===== src/rtl/fetch_sequencer.sv =====
// Fetch control FSM: sequences PC/memory bus drivers and MAR/IR/IMM load strobes
// through opcode fetch, optional immediate fetch and the execute hand-off.
module fetch_sequencer #(
    parameter int TIMEOUT = 16
) (
    input  logic       clk,
    input  logic       reset,
    input  logic       run,
    input  logic       halt_req,
    input  logic [7:0] ir,
    input  logic       mem_ready,
    input  logic       exec_done,
    output logic       pc_out_en,
    output logic       mar_load,
    output logic       mem_rd,
    output logic       mem_out_en,
    output logic       ir_load,
    output logic       imm_load,
    output logic       pc_inc,
    output logic       exec_start,
    output logic       busy,
    output logic       fault,
    output logic [7:0] instr_count,
    output logic [2:0] state_dbg
);

    localparam int CW = $clog2(TIMEOUT + 1);

    localparam logic [2:0] S_IDLE   = 3'd0;
    localparam logic [2:0] S_ADDR   = 3'd1;
    localparam logic [2:0] S_READ   = 3'd2;
    localparam logic [2:0] S_DECODE = 3'd3;
    localparam logic [2:0] S_IADDR  = 3'd4;
    localparam logic [2:0] S_IREAD  = 3'd5;
    localparam logic [2:0] S_EXEC   = 3'd6;
    // HALTED and ERROR share this encoding; fault_q tells them apart.
    localparam logic [2:0] S_HALT   = 3'd7;

    localparam logic [CW-1:0] WAIT_LAST = CW'(TIMEOUT - 1);

    logic [2:0]    state_q, state_d;
    logic [CW-1:0] wait_q, wait_d;
    logic          first_q, first_d;
    logic [7:0]    count_q, count_d;
    logic          fault_q, fault_d;

    always_ff @(posedge clk or posedge reset) begin
        if (reset) begin
            state_q <= S_IDLE;
            wait_q  <= '0;
            first_q <= 1'b0;
            count_q <= 8'd0;
            fault_q <= 1'b0;
        end else begin
            state_q <= state_d;
            wait_q  <= wait_d;
            first_q <= first_d;
            count_q <= count_d;
            fault_q <= fault_d;
        end
    end

    always_comb begin
        state_d = state_q;
        wait_d  = wait_q;
        first_d = 1'b0;
        count_d = count_q;
        fault_d = fault_q;
        case (state_q)
            S_IDLE: begin
                if (run) state_d = S_ADDR;
            end
            S_ADDR: begin
                state_d = S_READ;
                wait_d  = '0;
            end
            S_IADDR: begin
                state_d = S_IREAD;
                wait_d  = '0;
            end
            S_READ, S_IREAD: begin
                if (mem_ready) begin
                    // first_d marks the exec_start cycle of the coming EXEC
                    if (state_q == S_READ) begin
                        state_d = S_DECODE;
                    end else begin
                        state_d = S_EXEC;
                        first_d = 1'b1;
                    end
                end else if (wait_q == WAIT_LAST) begin
                    state_d = S_HALT;
                    fault_d = 1'b1;
                end else begin
                    wait_d = wait_q + 1'b1;
                end
            end
            S_DECODE: begin
                if (ir[7]) begin
                    state_d = S_IADDR;
                end else begin
                    state_d = S_EXEC;
                    first_d = 1'b1;
                end
            end
            S_EXEC: begin
                if (exec_done) begin
                    count_d = count_q + 8'd1;
                    if (halt_req)  state_d = S_HALT;
                    else if (run)  state_d = S_ADDR;
                    else           state_d = S_IDLE;
                end
            end
            default: state_d = state_q;
        endcase
    end

    logic rd_state;
    assign rd_state = (state_q == S_READ) || (state_q == S_IREAD);

    assign pc_out_en   = (state_q == S_ADDR) || (state_q == S_IADDR);
    assign mar_load    = pc_out_en;
    assign mem_rd      = rd_state;
    assign mem_out_en  = rd_state && mem_ready;
    assign ir_load     = (state_q == S_READ) && mem_ready;
    assign imm_load    = (state_q == S_IREAD) && mem_ready;
    assign pc_inc      = rd_state && mem_ready;
    assign exec_start  = (state_q == S_EXEC) && first_q;
    assign busy        = (state_q != S_IDLE) && (state_q != S_HALT);
    assign fault       = fault_q;
    assign instr_count = count_q;
    assign state_dbg   = state_q;

endmodule


===== config.mk =====
export PLATFORM = ihp-sg13g2
export DESIGN_NAME = fetch_sequencer
export DESIGN_NICKNAME = d
export VERILOG_FILES = /design/src/rtl/fetch_sequencer.sv
export SDC_FILE = /design/constraint.sdc
export NUM_CORES = 1
export LEC_CHECK = 0
export BUFFER_PORTS_ARGS = -buffer_cell sg13g2_buf_2
export CAP_MARGIN = 10
export CORE_AREA = 24 24 87 90
export CTS_CLUSTER_SIZE = 7
export DETAILED_ROUTE_END_ITERATION = 12
export DIE_AREA = 0 0 111 114
export PLACE_DENSITY_LB_ADDON = 0.1
export SKIP_LAST_GASP = 1
export SLEW_MARGIN = 20
export SYNTH_ARGS = -nofsm -noshare
export SYNTH_HDL_FRONTEND = slang
export SYNTH_SLANG_ARGS = --single-unit

===== constraint.sdc =====
create_clock -name clk -period 3.3 [get_ports clk]
set_input_delay 0.495 -clock clk [delete_from_list [all_inputs] [get_ports clk]]
set_output_delay 0.495 -clock clk [all_outputs]
set_load 0.005 [all_outputs]

== Word level (Yosys, flattened, before mapping) ==
Index checks and enable logic that the tools add are counted.

* Add/subtract/negate cells: 2
* Equal/unequal tests: 13
* Multiplexer cells: 16
* Bitwise logic cells: 1
* Reduce and logical (&&, ||, !) cells: 17

{| class="wikitable"
|+ Operators by type and width
! operator !! count
|-
| $mux W3 || 6
|-
| $pmux W3 S6 || 1
|-
| $mux W5 || 2
|-
| $pmux W5 S2 || 1
|-
| $eq A3 B3 Y1 const B || 3
|-
| $add A8 B1 Y8 const B || 1
|-
| $ne A2 B2 Y1 const B || 4
|-
| $eq A3 B2 Y1 const B || 2
|-
| $ne A3 B3 Y1 const B || 2
|-
| $reduce_and A3 Y1 || 2
|-
| $reduce_bool A6 Y1 || 1
|-
| $add A5 B1 Y5 const B || 1
|-
| $eq A5 B4 Y1 const B || 1
|-
| $logic_and A1 B1 Y1 || 5
|-
| $mux W1 || 4
|-
| $reduce_and A4 Y1 || 1
|-
| $reduce_or A2 Y1 || 2
|-
| $eq A3 B1 Y1 const B || 1
|-
| $logic_not A3 Y1 || 1
|-
| $reduce_bool A3 Y1 || 1
|-
| $logic_or A1 B1 Y1 || 2
|-
| $mux W2 || 1
|-
| $pmux W1 S2 || 1
|-
| $reduce_and A2 Y1 || 1
|-
| other kinds (2) || 2
|}

* Bits in registers: 18
* Bits of input ports: 14
* Output and inout port bits: 21
* Word-level logic and storage cells: 54

== Longest topological paths before layout ==
Gate-level depths: netlist (run 1).

* Depth after elaboration: 4
* Depth in mapped cells: 6
* Gate-level depth less buffers: 5

== Least setup slack after synthesis (run 1) ==
No wires, ideal clock.

* Kind: input -> output
* Start: input port mem_ready
* End: output port pc_inc
* Data arrival time: 0.907 ns
* Required time: 2.805 ns
* Path slack: 1.898 ns
* Stages on the path: 4
* Path buffers: 1
* Cells stage by stage: nor2b_1 and3_1 or2_1 buf_1

* Word-level cells in the longest chain between the ends: 1

{| class="wikitable"
|+ RTL lines
! item !! RTL line !! text
|-
| from (decl) || 11 || <nowiki>input logic mem_ready,</nowiki>
|-
| $logic_and A1 B1 Y1 || - ||
|-
| to (decl) || 19 || <nowiki>output logic pc_inc,</nowiki>
|}

No other way between the ends.

== Worst setup path in the final report (run 1) ==
* Start: register state_q[1] (netlist: state_dbg[1])
* End: output port mem_out_en

* Word-level cells in the longest chain between the ends: 3
* Elaborated cells on any way between the ends: 4
* Classes of those cells: 2 x eq/ne; 2 x reduce/logical

{| class="wikitable"
|+ RTL lines
! item !! RTL line !! text
|-
| from (decl) || 41 || <nowiki>logic [2:0] state_q, state_d;</nowiki>
|-
| from (signal assigned) || 55 || <nowiki>state_q <= state_d;</nowiki>
|-
| $eq A3 B2 Y1 / $eq A3 B3 Y1 (equally long branches) || 118 || <nowiki>assign rd_state = (state_q == S_READ) || (state_q == S_IREAD);</nowiki>
|-
| $logic_or A1 B1 Y1 (*) || 118 ||
|-
| $logic_and A1 B1 Y1 (*) || 123 || <nowiki>assign mem_out_en = rd_state && mem_ready;</nowiki>
|-
| to (decl) || 16 || <nowiki>output logic mem_out_en,</nowiki>
|}

Mark *: on every way between the ends. The rest lies on a longest branch, timed or not.

==> flow_summary.ini, run 1 <==
[routing]
routed_wl_um = 3140
drt_first_iter_violations = 63
dr.pass1.iters = 4
wl_metal3_um = 1590
dr_wl_metal4_um = 39
drc = 0
drt-vias-per-instance = 5.70
vias = 786
dr.max_layer_used = Metal4
wl_per_cell_um = 22.7
drt-metal2-wl_um = 1510
antenna_left = 0

[logic_synthesis]
yosysWarnings = 1
synth.top_cell.area_share_pct = 51.2
synth_nets = 117
postSynthCellCount = 103
ys_types = 27
synth_seq_cells = 18
synth_area_um2 = 1720
ys_top_cells_by_area = dfrbpq_1 51%, xnor2_1 6.7%, nor2_1 4.6%
synth_top_area_cell = dfrbpq_1
yosysSeqAreaShare_pct = 51.2
synth.avg_cell_area_um2 = 16.7

[global_routing]
grt_pass1_wl_um = 5030
grt_usage_pct = 3.71
grt_max_degree = 9
grt_pass1_vias = 846
grt-ovfl-total = 0
antenna_found_initial = 0

[cts]
cts_resized = 0
htreeDepth = 2
clk_pin_slew_worst_paths_ns = 0.06
cts.sinks = 18
cts_made_buffers = 5
clk_latency_ns = 0.19
postCtsSetupBuffers = 0
cts-root-buf = buf_2
clock_path_buffers = 2
hold_buffers = 0
cts_tree = done

[sta]
drv_fanout = 0
final.setup.tns_ns = 0
finalSetupViolCount = 0
finalClockSkew_ns = 0.0118
rsz0062_at_grt = false
fmax_mhz = 635
tightest_slew_ns = 0.248
report.final.slew_viol_count = 0
hold_viol = 0
fin_crit_sh_pct = 47.7
slew_headroom_pct = 90.1
min_period_ns = 1.58
fin_ws_ns = 1.72

[flow_run]
drv_cap = 0

[critical_path]
crit_start = state_dbg[1]
cp.required_ns = 2.80
reg2reg_to = instr_count[7]
crit_type = reg2out
cp_max_fo = 8
cp.arrival_ns = 1.08
startpoint_type = flop
critPathCaptureType = primary output
reg2reg_from = state_dbg[1]
reg2reg_slack_ns = 1.98
reg2reg_depth = 6
crit_end = mem_out_en

[power]
peakVddDrop_mv = 2.84
clockPowerShare_pct = 10.8
powerDensity_nw_per_um2 = 366
total_power_mw = 0.735
power_switching_mw = 0.207
p_int_mw = 0.528
leakage_nw = 117
combPwrFrac_pct = 34.9
seq_power_share_pct = 54.3
swShare_pct = 28.1

[floorplanning]
die_h_um = 114
rows = 16
die_area_um2 = 12700
fp.coreArea_um2 = 3800
die_w_um = 111
io_pins = 35
taps = 0
start_util_pct = 45.3

[finish]
mostFrequentLayoutCells = 32 x buf_2, 18 x dfrbpq_1, 11 x nor2_1, 10 x inv_1
layout_commonest_cell = buf_2
finalNonFillerCells = 138
num_antenna_cells = 0
nets = 152
drive_above_1_share_pct = 24.6
postLayoutCoreUtil_pct = 52.8
area_growth_pct = 16.5

[outcome]
status = completed

[place]
hpwl_um = 2520
place_inst = 131
port_buffers = 27
pre_cts_ws_ns = 1.78
place_congestion = 0.517

[hold_path]
hold_class = reg2reg
[worst min-delay path by stage]
| stage | startpoint | to | slack [ns] | cells after the start |
|---|---|---|---|---|
| 6_report | instr_count[7] | instr_count[7] | 0.29 | 1 |
| 5_1_grt | fault | fault | 0.30 | 1 |
| 4_1_cts | instr_count[7] | instr_count[7] | 0.29 | 1 |
| 3_5_place_dp | instr_count[7] | instr_count[7] | 0.27 | 1 |
| 3_3_place_gp | fault | fault | 0.27 | 1 |
| 2_1_floorplan | wait_q[4] | wait_q[4] | 0.27 | 2 |
[worst max-delay path, stage by stage (launching register included)]
cell      delay, ns
dfrbpq_1       0.20
buf_1          0.16
inv_1          0.08
nor4_1         0.22
or2_1          0.14
buf_2          0.08
[kinds of logic after synthesis]
group	count (synthesis)	synth area share (%)
AND/OR/NAND/NOR	43	22.8
AO/OA/AOI/OAI	17	9.47
flip-flops	18	51.2
XOR/XNOR	10	8.42
buffers and inverters	13	6.00
multiplexers	2	2.11
[per-stage QoR]
step / instance area (µm²) / hold slack (ns)
finish: 2010 / 0.285
global route: 2010 / 0.303
CTS: 2010 / 0.289
detailed placement: 1950 / 0.272
global placement: 1950 / 0.272
floorplan: 1720 / 0.265
[metal layers]
| metal | GRT usage (%) | vias up |
|---|---|---|
| Metal5 | 0 | - |
| Metal4 | 0 | 0 |
| Metal3 | 6.73 | 14 |
| Metal2 | 8.29 | 347 |
| Metal1 | - | 425 |
[power groups by stage]
| stage | combinational [mW] | clock [mW] | sequential (mW) |
|---|---|---|---|
| final | 0.257 | 0.0795 | 0.399 |
| after global routing | 0.294 | 0.0931 | 0.404 |
| after CTS | 0.263 | 0.0818 | 0.400 |
| after detailed placement | 0.262 | 0 | 0.404 |
| after global placement | 0.260 | 0 | 0.404 |
| after floorplan | 0.174 | 0 | 0.403 |
[area by class of cell]
type | count | area [µm²]
clock buffers | 5 | 45.4
clock inverters | 2 | 10.9
fillers | 243 | 1790
inverters | 8 | 43.5
multi-input cells | 72 | 738
flip-flops and latches | 18 | 882
repair buffers | 33 | 288
[sequential cells by signal (all words and copies together) (netlist names)]
name,flops
instr_count,8
wait_q,5
state_dbg,3
fault,1
first_q,1
[cells in the mapped netlist]
master	instances
dfrbpq_1	18
nor2_1	11
a21oi_1	8
inv_1	8
xnor2_1	8
nand2_1	7
o21ai_1	5
a22oi_1	3
and2_1	3
buf_1	3
nor2b_1	3
or2_1	3
or3_1	3
and3_1	2
mux2_1	2
nand3_1	2
nor3_1	2
nor4_1	2
xor2_1	2
a21o_1	1
and3_2	1
and4_1	1
buf_4	1
buf_8	1
nand2b_1	1
nand4_1	1
nor2b_2	1
Power figures use the tool's default switching activity.
==> inputs of run 2 (changes only) <==
ABC_AREA = 1   (was not set)
CORE_AREA = not set   (was 24 24 87 90)
CORE_MARGIN = 24   (was not set)
CORE_UTILIZATION = 45   (was not set)
DIE_AREA = not set   (was 0 0 111 114)
clock period = 1.4 ns   (was 3.3 ns; I/O delays follow)
==> run 2 against run 1 <==
Net effect:
- area after synthesis is 10% higher
- flip-flop and latch count unchanged
- power is 150% higher
- clock power grew 140%
- sequential power is 140% higher
- global-route usage up 0.73 points
- cell area is 8.1% higher
- clock skew down 0.0030 ns
- combinational power grew to 2.6 times the previous value
- critical path type unchanged
- critical endpoint is now pc_out_en
- largest power group unchanged
- highest routed layer unchanged
==> flow_summary.ini, run 2 <==
[cts]
cts-root-buf = buf_2
clock_path_buffers = 2
hold_buffers = 0
clk_latency_ns = 0.19
htreeDepth = 2
clk_pin_slew_worst_paths_ns = 0.06
cts_tree = done
cts_resized = 0
postCtsSetupBuffers = 0
cts.sinks = 18
cts_made_buffers = 5

[place]
port_buffers = 27
place_inst = 164
hpwl_um = 2940
place_congestion = 0.533
pre_cts_ws_ns = 0.204

[logic_synthesis]
synthTopCellsByCount = 33 x nand2_1, 18 x dfrbpq_1, 17 x nor2_1
synth_seq_cells = 18
synth_nets = 150
synth.top_cell.area_share_pct = 46.5
synth.avg_cell_area_um2 = 13.9
ys_top_cells_by_area = dfrbpq_1 47%, nand2_1 13%, nand3_1 7.2%
yosysSeqAreaShare_pct = 46.5
synth_area_um2 = 1900
synth_ff_type = dfrbpq_1
yosysWarnings = 1
synth_top_area_cell = dfrbpq_1
yosysMostFrequentCell = nand2_1
postSynthCellCount = 136
ys_types = 19

[finish]
drive_above_1_share_pct = 21.1
mostFrequentLayoutCells = 33 x nand2_1, 32 x buf_2, 18 x inv_1, 18 x dfrbpq_1, 17 x nor2_1
layout_commonest_cell = nand2_1
nets = 185
finalNonFillerCells = 171
area_growth_pct = 14.5
num_antenna_cells = 0
largest_register_ffs = 8

[critical_path]
reg2reg_depth = 6
cp_max_fo = 8
cp.arrival_ns = 1.03
cp.required_ns = 1.19
crit_type = reg2out
reg2reg_to = state_dbg[0]
crit_start = state_dbg[0]
startpoint_type = flop
reg2reg_slack_ns = 0.20
critPathCaptureType = primary output
reg2reg_from = state_dbg[0]
crit_end = pc_out_en

[global_routing]
grt_usage_pct = 4.45
antenna_found_initial = 0
grt_pass1_wl_um = 6030
grt_pass1_vias = 958
grt_max_degree = 9
grt-ovfl-total = 0

[floorplanning]
io_pins = 35
rows = 16
fp.coreArea_um2 = 3920
taps = 0
die_w_um = 113
start_util_pct = 48.4
die_area_um2 = 12700
die_h_um = 113

[power]
p_int_mw = 1.23
clockPowerShare_pct = 10.5
peakVddDrop_mv = 4.49
leakage_nw = 115
power_switching_mw = 0.605
powerDensity_nw_per_um2 = 845
seq_power_share_pct = 52.9
total_power_mw = 1.84
swShare_pct = 33.0
combPwrFrac_pct = 36.6

[sta]
finalSetupViolCount = 0
rsz0062_at_grt = false
finalClockSkew_ns = 0.00872
fin_crit_sh_pct = 88.9
slew_headroom_pct = 90.1
fmax_mhz = 804
hold_viol = 0
hold_ws_ns = 0.229
tightest_slew_ns = 0.248
fin_ws_ns = 0.156
drv_fanout = 0
min_period_ns = 1.24
final.setup.tns_ns = 0
report.final.slew_viol_count = 0

[routing]
drt-vias-per-instance = 5.44
wl_per_cell_um = 21.3
antenna_left = 0
drc = 0
vias = 930
dr.pass1.iters = 4
routed_wl_um = 3650
drt_first_iter_violations = 62

[hold_path]
hp-start = ir[7]
hold_class = in2reg

[flow_run]
drv_cap = 0

[outcome]
status = completed
-- run 2: cell types whose count changed in the layout (fill, tap and decap cells not counted), sizes merged, moves of 6 or more --
cell	change
nand2	+26
nor2	+6
inv	+10
nand3	+13
-- run 2: power groups by stage --
stage / sequential (mW) / combinational, mW / clock, mW
after global placement: 0.982 / 0.667 / 0
after detailed placement: 0.985 / 0.682 / 0
after global routing: 0.985 / 0.789 / 0.227
final: 0.971 / 0.671 / 0.193
after floorplan: 0.950 / 0.485 / 0
after CTS: 0.972 / 0.688 / 0.201
-- run 2: layout make-up --
cell class                      instances  area [µm²]
Clock buffer                            5        45.4
Clock inverter                          2        10.9
Fill cell                             249        1750
Inverter                               18         112
Multi-Input combinational cell         96         840
Sequential cell                        18         882
Timing Repair Buffer                   32         281
-- run 2: cell families (layout without fill, tap and decap cells) --
group           after synthesis  in the layout  synth area share [%]
flops                        18             18                  46.5
xor+xnor                      8              8                  6.12
simple gates                 77             77                  32.7
buf+inv                      22             57                  9.19
compound gates               11             11                  5.45
-- run 2: metal layers --
layer / wire length (µm) / track usage [%]
Metal5: 0 / 0
Metal4: 87 / 0
Metal3: 1570 / 6.87
Metal2: 1990 / 11.4
-- run 2: critical path, stage by stage (launching register included) --
cell,delay [ns]
dfrbpq_1,0.33
inv_8,0.06
nor2_1,0.11
inv_1,0.05
a21oi_1,0.17
buf_2,0.14
-- run 2: per-stage QoR --
step           util, %  instance area (µm²)
2_1_floorplan        -                 1900
3_3_place_gp      54.0                 2120
3_5_place_dp      54.0                 2120
4_1_cts           55.4                 2170
5_1_grt           55.4                 2170
6_report          55.4                 2170
-- run 2: worst min-delay path by stage --
stage / endpoint / slack, ns / cells past startpoint
CTS: first_q / 0.21 / 4
floorplan: wait_q[4] / 0.27 / 2
global placement: instr_count[7] / 0.27 / 1
detailed placement: instr_count[7] / 0.27 / 1
global route: first_q / 0.22 / 4
finish: first_q / 0.23 / 4
==> inputs of run 3 (changes only) <==
REMOVE_ABC_BUFFERS = 1   (was not set)
==> run 3 against run 2 <==
Net effect:
- final cell count unchanged
- largest cell class unchanged
- flip-flop and latch count unchanged
- global-route usage decreased by 0.24 points
- clock skew decreased by 0.0015 ns
- first-iteration DRC count increased by 15%
- worst hold slack improved by 0.0069 ns
- register-to-register slack got worse by 0.04 ns
- clock power about the same
- cell area unchanged
- combinational power about the same
- worst setup slack got worse by 0.034 ns
- critical path type unchanged
==> flow_summary.ini, run 3 (same netlist as run 2, synthesis figures left out) <==
[global_routing]
grt-ovfl-total = 0
antenna_found_initial = 0
grt_usage_pct = 4.21
grt_max_degree = 9
grt_pass1_vias = 935
grt_pass1_wl_um = 5790

[place]
place_congestion = 0.511
hpwl_um = 2800
port_buffers = 27
pre_cts_ws_ns = 0.186
post_dp_cell_area_um2 = 2120

[critical_path]
cp_max_fo = 8
worst-path-stages = 5
reg2reg_depth = 6
slowest_delay_ns = 0.34
startpoint_type = flop
reg2reg_slack_ns = 0.16
crit_start = state_dbg[0]
critPathTopFamily = flip-flops
cp.required_ns = 1.19
crit_end = mar_load
cp.arrival_ns = 1.07
reg2reg_from = state_dbg[0]
critPathCaptureType = primary output
crit_type = reg2out
cp_slowest_cell = dfrbpq_1
cp_cell_sequence = inv_8 > nor2_1 > inv_1 > a21oi_1 > buf_2
cp_num_buf_inv = 3
reg2reg_to = state_dbg[2]

[floorplanning]
rows = 16
start_util_pct = 48.4
die_h_um = 113
io_pins = 35
fp.coreArea_um2 = 3920
die_area_um2 = 12700
taps = 0
die_w_um = 113

[routing]
drt-metal2-wl_um = 1920
dr.pass1.iters = 4
drc = 0
drt_first_iter_violations = 71
antenna_left = 0
wl_metal3_um = 1520
wl_per_cell_um = 20.3
routed_wl_um = 3480
vias = 937
dr_wl_metal4_um = 41
drt-vias-per-instance = 5.48

[sta]
rsz0062_at_grt = false
report.final.slew_viol_count = 0
tightest_slew_ns = 0.239
fmax_mhz = 783
fin_ws_ns = 0.122
final.setup.tns_ns = 0
hold_viol = 0
finalClockSkew_ns = 0.00727
slew_headroom_pct = 90.5
drv_fanout = 0
fin_crit_sh_pct = 91.3
min_period_ns = 1.28
finalSetupViolCount = 0

[flow_run]
drv_cap = 0

[power]
peakVddDrop_mv = 5.88
leakage_nw = 117
powerDensity_nw_per_um2 = 844

[cts]
cts_tree = done
cts_made_buffers = 5
clock_path_buffers = 2
cts-root-buf = buf_2
htreeDepth = 2
cts.sinks = 18
clk_pin_slew_worst_paths_ns = 0.06
hold_buffers = 0
cts_resized = 0
postCtsSetupBuffers = 0
clk_latency_ns = 0.19

[outcome]
status = completed

[finish]
mostFrequentLayoutCells = 33 x nand2_1, 32 x buf_2, 18 x inv_1, 18 x dfrbpq_1, 17 x nor2_1
nets = 185
layout_commonest_cell = nand2_1
final_design_area_no_fill_um2 = 2170
drive_above_1_share_pct = 21.1
num_antenna_cells = 0
area_growth_pct = 14.5
postLayoutCoreUtil_pct = 55.4
largest_register_ffs = 8
final.fill_count = 235

[hold_path]
hold_class = in2reg
[run 3: cell counts in the layout (fill, tap and decap cells not counted)]
No cell type changed its count.
[run 3: area by class of cell]
type                       instances  area [µm²]  share of cell area, %
clock inverter                     2        10.9                  0.501
clock buffer                       5        45.4                   2.09
timing repair buffer              32         281                   12.9
sequential                        18         882                   40.6
multi-input combinational         96         840                   38.7
inverter                          18         112                   5.18
[run 3: power breakdown]
group	switching [mW]	internal [mW]
logic	0.378	0.291
clock network	0.117	0.0753
registers	0.106	0.866
total	0.600	1.23
[run 3: worst min path at each step]
stage / from / to / slack [ns] / cells past startpoint
2_1_floorplan: wait_q[4] / wait_q[4] / 0.27 / 2
3_3_place_gp: instr_count[7] / instr_count[7] / 0.27 / 1
3_5_place_dp: fault / fault / 0.28 / 1
4_1_cts: ir[7] / first_q / 0.23 / 4
5_1_grt: ir[7] / first_q / 0.24 / 4
6_report: ir[7] / first_q / 0.24 / 4
[run 3: metrics by stage]
step,hold WS (ns),instances,total power [mW]
6_report,0.236,171,1.83
4_1_cts,0.226,171,1.85
5_1_grt,0.236,171,1.99
3_5_place_dp,0.284,164,1.66
3_3_place_gp,0.268,164,1.65
2_1_floorplan,0.265,132,1.36
[run 3: worst min-delay path, stage by stage]
cell,delay (ns)
buf_2,0.05
inv_1,0.03
nand3_1,0.06
o21ai_1,0.05
[run 3: per-layer routing]
layer / vias to the layer above / share of wire [%] / GRT usage [%]
Metal1: 508 / - / -
Metal2: 417 / 55 / 10.6
Metal3: 12 / 44 / 6.61
Metal4: 0 / 1.2 / 0.0755
Metal5: - / 0 / 0
